===== src/rtl/sync_fifo_param.sv =====
// -----------------------------------------------------------------------------
// sync_fifo_param
//   Single-clock parametrised FIFO for a producer and a consumer that share one
//   clock domain. Any DEPTH >= 2 (power of two or not) is supported, with every
//   slot usable: the pointers wrap explicitly at DEPTH-1. The FIFO provides an
//   occupancy count, programmable almost-full/almost-empty flags, sticky
//   overflow/underflow flags and a synchronous flush.
//
//   Build option (macro FIFO_FWFT_EN):
//     undefined : standard mode. dout is registered and loads the head word on
//                 an accepted read, so data appears one cycle after the read.
//     defined   : first-word fall-through. dout shows the head word
//                 combinationally while the FIFO is not empty.
//
// Ports
//   clk           in   clock; all state changes on the rising edge
//   rst           in   asynchronous reset, active-high
//   din           in   write data (DATA_W)
//   wr_en         in   write request
//   rd_en         in   read request
//   flush         in   synchronous clear of contents (pointers and count)
//   clr_err       in   synchronous clear of the sticky error flags
//   dout          out  read data (DATA_W)
//   full          out  count == DEPTH
//   empty         out  count == 0
//   almost_full   out  count >= AF_LEVEL
//   almost_empty  out  count <= AE_LEVEL
//   count         out  occupancy 0..DEPTH (CNT_W)
//   overflow      out  sticky: write requested while full
//   underflow     out  sticky: read requested while empty
// -----------------------------------------------------------------------------
module sync_fifo_param #(
    parameter  int DATA_W   = 32,
    parameter  int DEPTH    = 96,
    parameter  int AF_LEVEL = 88,
    parameter  int AE_LEVEL = 8,
    localparam int PTR_W    = $clog2(DEPTH),
    localparam int CNT_W    = $clog2(DEPTH + 1)
) (
    input  logic              clk,
    input  logic              rst,
    input  logic [DATA_W-1:0] din,
    input  logic              wr_en,
    input  logic              rd_en,
    input  logic              flush,
    input  logic              clr_err,
    output logic [DATA_W-1:0] dout,
    output logic              full,
    output logic              empty,
    output logic              almost_full,
    output logic              almost_empty,
    output logic [CNT_W-1:0]  count,
    output logic              overflow,
    output logic              underflow
);

    localparam logic [PTR_W-1:0] PTR_LAST = PTR_W'(DEPTH - 1);

    logic [DATA_W-1:0] mem_q [DEPTH];

    logic [PTR_W-1:0] wr_ptr_q, wr_ptr_d;
    logic [PTR_W-1:0] rd_ptr_q, rd_ptr_d;
    logic [CNT_W-1:0] count_q, count_d;
    logic             overflow_q, overflow_d;
    logic             underflow_q, underflow_d;

    logic wr_acc, rd_acc;
    logic wr_rej, rd_rej;

    // Status flags are pure decodes of the occupancy count.
    assign full         = (count_q == CNT_W'(DEPTH));
    assign empty        = (count_q == '0);
    assign almost_full  = (count_q >= CNT_W'(AF_LEVEL));
    assign almost_empty = (count_q <= CNT_W'(AE_LEVEL));
    assign count        = count_q;
    assign overflow     = overflow_q;
    assign underflow    = underflow_q;

    // Flush wins over both requests: nothing is stored, popped or flagged.
    assign wr_acc = wr_en & ~full  & ~flush;
    assign rd_acc = rd_en & ~empty & ~flush;
    assign wr_rej = wr_en & full   & ~flush;
    assign rd_rej = rd_en & empty  & ~flush;

    always_comb begin
        wr_ptr_d    = wr_ptr_q;
        rd_ptr_d    = rd_ptr_q;
        count_d     = count_q;
        overflow_d  = overflow_q;
        underflow_d = underflow_q;

        if (flush) begin
            wr_ptr_d = '0;
            rd_ptr_d = '0;
            count_d  = '0;
        end else begin
            // Explicit wrap keeps all DEPTH slots usable for any DEPTH.
            if (wr_acc) begin
                wr_ptr_d = (wr_ptr_q == PTR_LAST) ? '0 : wr_ptr_q + PTR_W'(1);
            end
            if (rd_acc) begin
                rd_ptr_d = (rd_ptr_q == PTR_LAST) ? '0 : rd_ptr_q + PTR_W'(1);
            end
            case ({wr_acc, rd_acc})
                2'b10:   count_d = count_q + CNT_W'(1);
                2'b01:   count_d = count_q - CNT_W'(1);
                default: count_d = count_q;
            endcase
        end

        // A new rejected request takes priority over a same-cycle clear.
        if (wr_rej) begin
            overflow_d = 1'b1;
        end else if (clr_err) begin
            overflow_d = 1'b0;
        end
        if (rd_rej) begin
            underflow_d = 1'b1;
        end else if (clr_err) begin
            underflow_d = 1'b0;
        end
    end

    always_ff @(posedge clk or posedge rst) begin
        if (rst) begin
            wr_ptr_q    <= '0;
            rd_ptr_q    <= '0;
            count_q     <= '0;
            overflow_q  <= 1'b0;
            underflow_q <= 1'b0;
        end else begin
            wr_ptr_q    <= wr_ptr_d;
            rd_ptr_q    <= rd_ptr_d;
            count_q     <= count_d;
            overflow_q  <= overflow_d;
            underflow_q <= underflow_d;
        end
    end

    // Storage is deliberately not reset; only accepted writes touch it.
    always_ff @(posedge clk) begin
        if (wr_acc) begin
            mem_q[wr_ptr_q] <= din;
        end
    end

`ifdef FIFO_FWFT_EN
    // Head word falls through; meaningful only while empty is low.
    assign dout = mem_q[rd_ptr_q];
`else
    logic [DATA_W-1:0] dout_q, dout_d;

    always_comb begin
        dout_d = dout_q;
        if (rd_acc) begin
            dout_d = mem_q[rd_ptr_q];
        end
    end

    always_ff @(posedge clk or posedge rst) begin
        if (rst) begin
            dout_q <= '0;
        end else begin
            dout_q <= dout_d;
        end
    end

    assign dout = dout_q;
`endif

endmodule


===== config.mk =====
export PLATFORM = ihp-sg13g2
export DESIGN_NAME = sync_fifo_param
export DESIGN_NICKNAME = d
export VERILOG_FILES = /design/src/rtl/sync_fifo_param.sv
export SDC_FILE = /design/constraint.sdc
export NUM_CORES = 2
export LEC_CHECK = 0
export BUFFER_PORTS_ARGS = -buffer_cell sg13g2_buf_4
export CAP_MARGIN = 10
export CELL_PAD_IN_SITES_DETAIL_PLACEMENT = 0
export CELL_PAD_IN_SITES_GLOBAL_PLACEMENT = 1
export CORE_MARGIN = 20
export CORE_UTILIZATION = 50
export CTS_BUF_LIST = sg13g2_buf_16
export DETAILED_ROUTE_END_ITERATION = 10
export PLACE_DENSITY_LB_ADDON = 0.1
export SYNTH_ARGS = -nofsm -noshare
export SYNTH_HDL_FRONTEND = slang
export SYNTH_SLANG_ARGS = --single-unit

===== constraint.sdc =====
create_clock -name clk -period 2.1 [get_ports clk]
set_input_delay 0.315 -clock clk [delete_from_list [all_inputs] [get_ports clk]]
set_output_delay 0.315 -clock clk [all_outputs]
set_load 0.01 [all_outputs]

==> impl_metrics.py <==
metrics = {
    "run_status": {
        "status": "finished with violations",
        "violations": "fanout limit, setup timing",
    },
    "clock_network": {
        "htreeDepth": 6,
        "clk_latency_ns": 0.53,
        "path_clk_slew_ns": 0.03,
        "clock_path_buffers": 4,
        "cts_buffers": 460,
        "cts_sinks": 3127,
        "cts_tree": "done",
        "cts_root_buf": "buf_16",
    },
    "sta": {
        "final_hold_viol_count": 0,
        "fin_crit_ns": 2.20,
        "relSlewSlack": 0.771,
        "max_slew.worst_pin.slew_ns": 0.574,
        "drv_fanout": 6,
        "fmax_mhz": 455,
        "setup_viol": 151,
        "fin_worst_skew_ns": 0.0261,
        "layout_setup_ws_ns": -0.100,
        "drv_slew": 0,
        "rsz0062_at_grt": "yes",
        "fin_crit_sh": 1.05,
        "setup_tns_ns": -4.71,
    },
    "route": {
        "drt_iter0_markers": 4335,
        "wl_mm": 637,
        "drc": 0,
        "firstDrtPassIters": 5,
        "detail-route-antenna-nets": 0,
        "drt-vias-per-instance": 6.20,
        "vias": 88100,
        "wl_per_cell_um": 44.9,
    },
    "power": {
        "combPwrFrac": 0.129,
        "p_clk_frac": 0.345,
        "powerDensity_nw_per_um2": 487,
        "finalPower_w": 0.157,
        "p_leak_nw": 15700,
        "peakVddDrop_mv": 22.4,
        "p_sw_w": 0.0271,
        "seqPwrFrac": 0.526,
        "switching_share": 0.172,
        "p_int_w": 0.130,
    },
    "grt": {
        "grt_usage": 0.132,
        "grt_pass1_wl_mm": 886,
        "grt_max_degree": 17,
        "first_global_vias": 96400,
        "grt_overflow": 0,
        "antenna_found_initial": 26,
    },
    "final_layout": {
        "syn_to_final_growth_pct": 20.0,
        "nets": 14200,
        "drive_gt1_frac": 0.124,
        "design_area_sq_um": 323000,
    },
    "synth": {
        "ys_ff_latch": 3127,
        "syn_inst": 9541,
        "yosys_warnings": 1,
        "avgSynthCellArea_sq_um": 28.2,
        "syn_area_sq_um": 269000,
        "synth-main-ff-cell": "dfrbpq_1",
        "ys_seq_area_frac": 0.569,
        "synthDistinctLibCells": 36,
    },
    "critical_path": {
        "crit_type": "input pin to flop",
        "regToRegSetupSlack_ns": -0.03,
        "cp.arrival_ns": 2.59,
        "cp.required_ns": 2.49,
        "worstSetupStartpointType": "input pin",
        "critPathMaxFanout": 8,
        "worstSetupEndpointType": "flop",
    },
    "placed_design": {
        "dpl_cell_area_sq_um": 297000,
        "finalWeightedCongestion": 0.489,
        "dpl.hpwl_mm": 489,
        "port_buffers": 82,
    },
    "floorplanning": {
        "core-area_sq_um": 535000,
        "start_util": 0.503,
        "die_area_sq_um": 599000,
        "taps": 0,
        "io_pins": 83,
        "die_h_um": 774,
        "die_x_um": 774,
        "row_count": 193,
    },
    "run": {
        "maxCapViolCount": 0,
    },
    "hold_path": {
        "hp-class": "input pin to flop",
    },
}
==> final cells by class <==
| class | count | area [sq um] |
|---|---|---|
| Fill cell | 24900 | 212000 |
| Sequential cell | 3127 | 153000 |
| Multi-Input combinational cell | 5266 | 98900 |
| Timing Repair Buffer | 2179 | 25000 |
| Clock buffer | 517 | 23500 |
| Tie cell | 3072 | 22300 |
| Inverter | 19 | 112 |
| Antenna cell | 16 | 87.1 |
| Clock inverter | 1 | 5.44 |
==> per-layer routing <==
layer / vias up / wire (um) / GRT usage
Metal5: - / 2210 / 0.00134
Metal4: 72 / 13500 / 0.00338
Metal3: 1412 / 304000 / 0.232
Metal2: 42100 / 317000 / 0.298
Metal1: 44500 / - / -
==> worst max-delay path, stage by stage <==
cell and delay, ns:
dlygate4sd3_1 0.36, buf_4 0.08, buf_1 0.10, nor2b_1 0.20, buf_8 0.15, nand3_1 0.21, buf_2 0.20, nand2b_1 0.24
nor2_2 0.18, buf_4 0.18, buf_2 0.17, mux2_1 0.19
==> through the flow <==
step	hold slack, ns	cells	worst slack (ns)	utilization
after floorplan	0.287	12600	0.571	-
after global placement	0.290	13600	-0.357	0.556
after detailed placement	0.302	13600	-0.318	0.556
after CTS	0.0101	14200	-0.0774	0.601
after global routing	0.0113	14200	-0.138	0.604
final	0.149	14200	-0.100	0.604
==> timing repair <==
| item | CTS | global route |
|---|---|---|
| hold endpoints to repair | 47 | 1 |
| resized for setup | 47 | 148 |
| hold buffers | 23 | 1 |
| endpoints found under the setup margin | 89 | 675 |
| setup buffers | 19 | 27 |
| pin swaps | 13 | 43 |
==> state kept, by name, summed over array words and instances (netlist names) <==
register / count
rd_ptr_q: 7
overflow: 1
wr_ptr_q: 7
count: 7
underflow: 1
mem_q: 3072
dout: 32
==> final timing paths <==
| path | startpoint | to | cells after the start |
|---|---|---|---|
| min in group asynchronous | rst | count[0] | 2 |
| max | flush | mem_q[88][27] | 12 |
| max in group asynchronous | rst | dout[18] | 4 |
| max reg2reg | rd_ptr_q[2] | dout[5] | 11 |
| min reg2reg | mem_q[63][15] | mem_q[63][15] | 1 |
| min | din[29] | mem_q[30][29] | 2 |
==> kinds of logic after synthesis <==
| logic type | Yosys count | share of synthesized area |
|---|---|---|
| buffers and inverters | 1147 | 0.0644 |
| multiplexers | 3920 | 0.319 |
| AO/OA/AOI/OAI | 588 | 0.0226 |
| AND/OR/NAND/NOR | 748 | 0.0240 |
| flip-flops | 3127 | 0.569 |
| XOR/XNOR | 10 | 0.000539 |
| other | 1 | 0.0000270 |
==> cells in the mapped netlist (all sizes together) (12+ instances only) <==
cell / count / area [sq um]
nor2b: 19 / 172
nor4: 12 / 142
nand2: 168 / 1330
and2: 39 / 354
a21oi: 104 / 943
mux4: 746 / 28400
a221oi: 98 / 1420
buf: 1128 / 17200
nor3: 32 / 305
nand4: 19 / 207
a22oi: 108 / 1170
mux2: 3174 / 57600
dfrbpq: 3127 / 153000
nor2: 150 / 1090
nand2b: 217 / 1970
nand3: 70 / 635
inv: 19 / 109
o21ai: 271 / 2460
==> cells in the final DEF (no fill, tap or decap), drive strengths merged <==
| master | Yosys | final |
|---|---|---|
| a22oi | 108 | 108 |
| and2 | 39 | 39 |
| dfrbpq | 3127 | 3127 |
| a21o | 7 | 7 |
| nor2b | 19 | 19 |
| xor2 | 4 | 4 |
| a221oi | 98 | 98 |
| nand2 | 168 | 168 |
| nor3 | 32 | 32 |
| nand3 | 70 | 70 |
| dlygate4sd3 | 0 | 24 |
| mux2 | 3174 | 3174 |
| nand3b | 1 | 1 |
| mux4 | 746 | 746 |
| inv | 19 | 20 |
| tiehi | 1 | 3072 |
| or3 | 4 | 4 |
| nand2b | 217 | 217 |
| o21ai | 271 | 271 |
| or2 | 7 | 7 |
| antennanp | 0 | 16 |
| and3 | 2 | 2 |
| xnor2 | 6 | 6 |
| nor4 | 12 | 12 |
| buf | 1128 | 2672 |
| or4 | 4 | 4 |
| a21oi | 104 | 104 |
| nand4 | 19 | 19 |
| and4 | 4 | 4 |
| nor2 | 150 | 150 |
==> power by group through the flow <==
stage / Combinational (W) / Clock, W / Sequential, W
after floorplan: 0.0145 / 0 / 0.0830
after global placement: 0.0194 / 0 / 0.0834
after detailed placement: 0.0194 / 0 / 0.0834
after CTS: 0.0197 / 0.0542 / 0.0827
after global routing: 0.0212 / 0.0564 / 0.0828
final: 0.0203 / 0.0543 / 0.0827
Note: power is estimated with default switching activity, not from simulation.
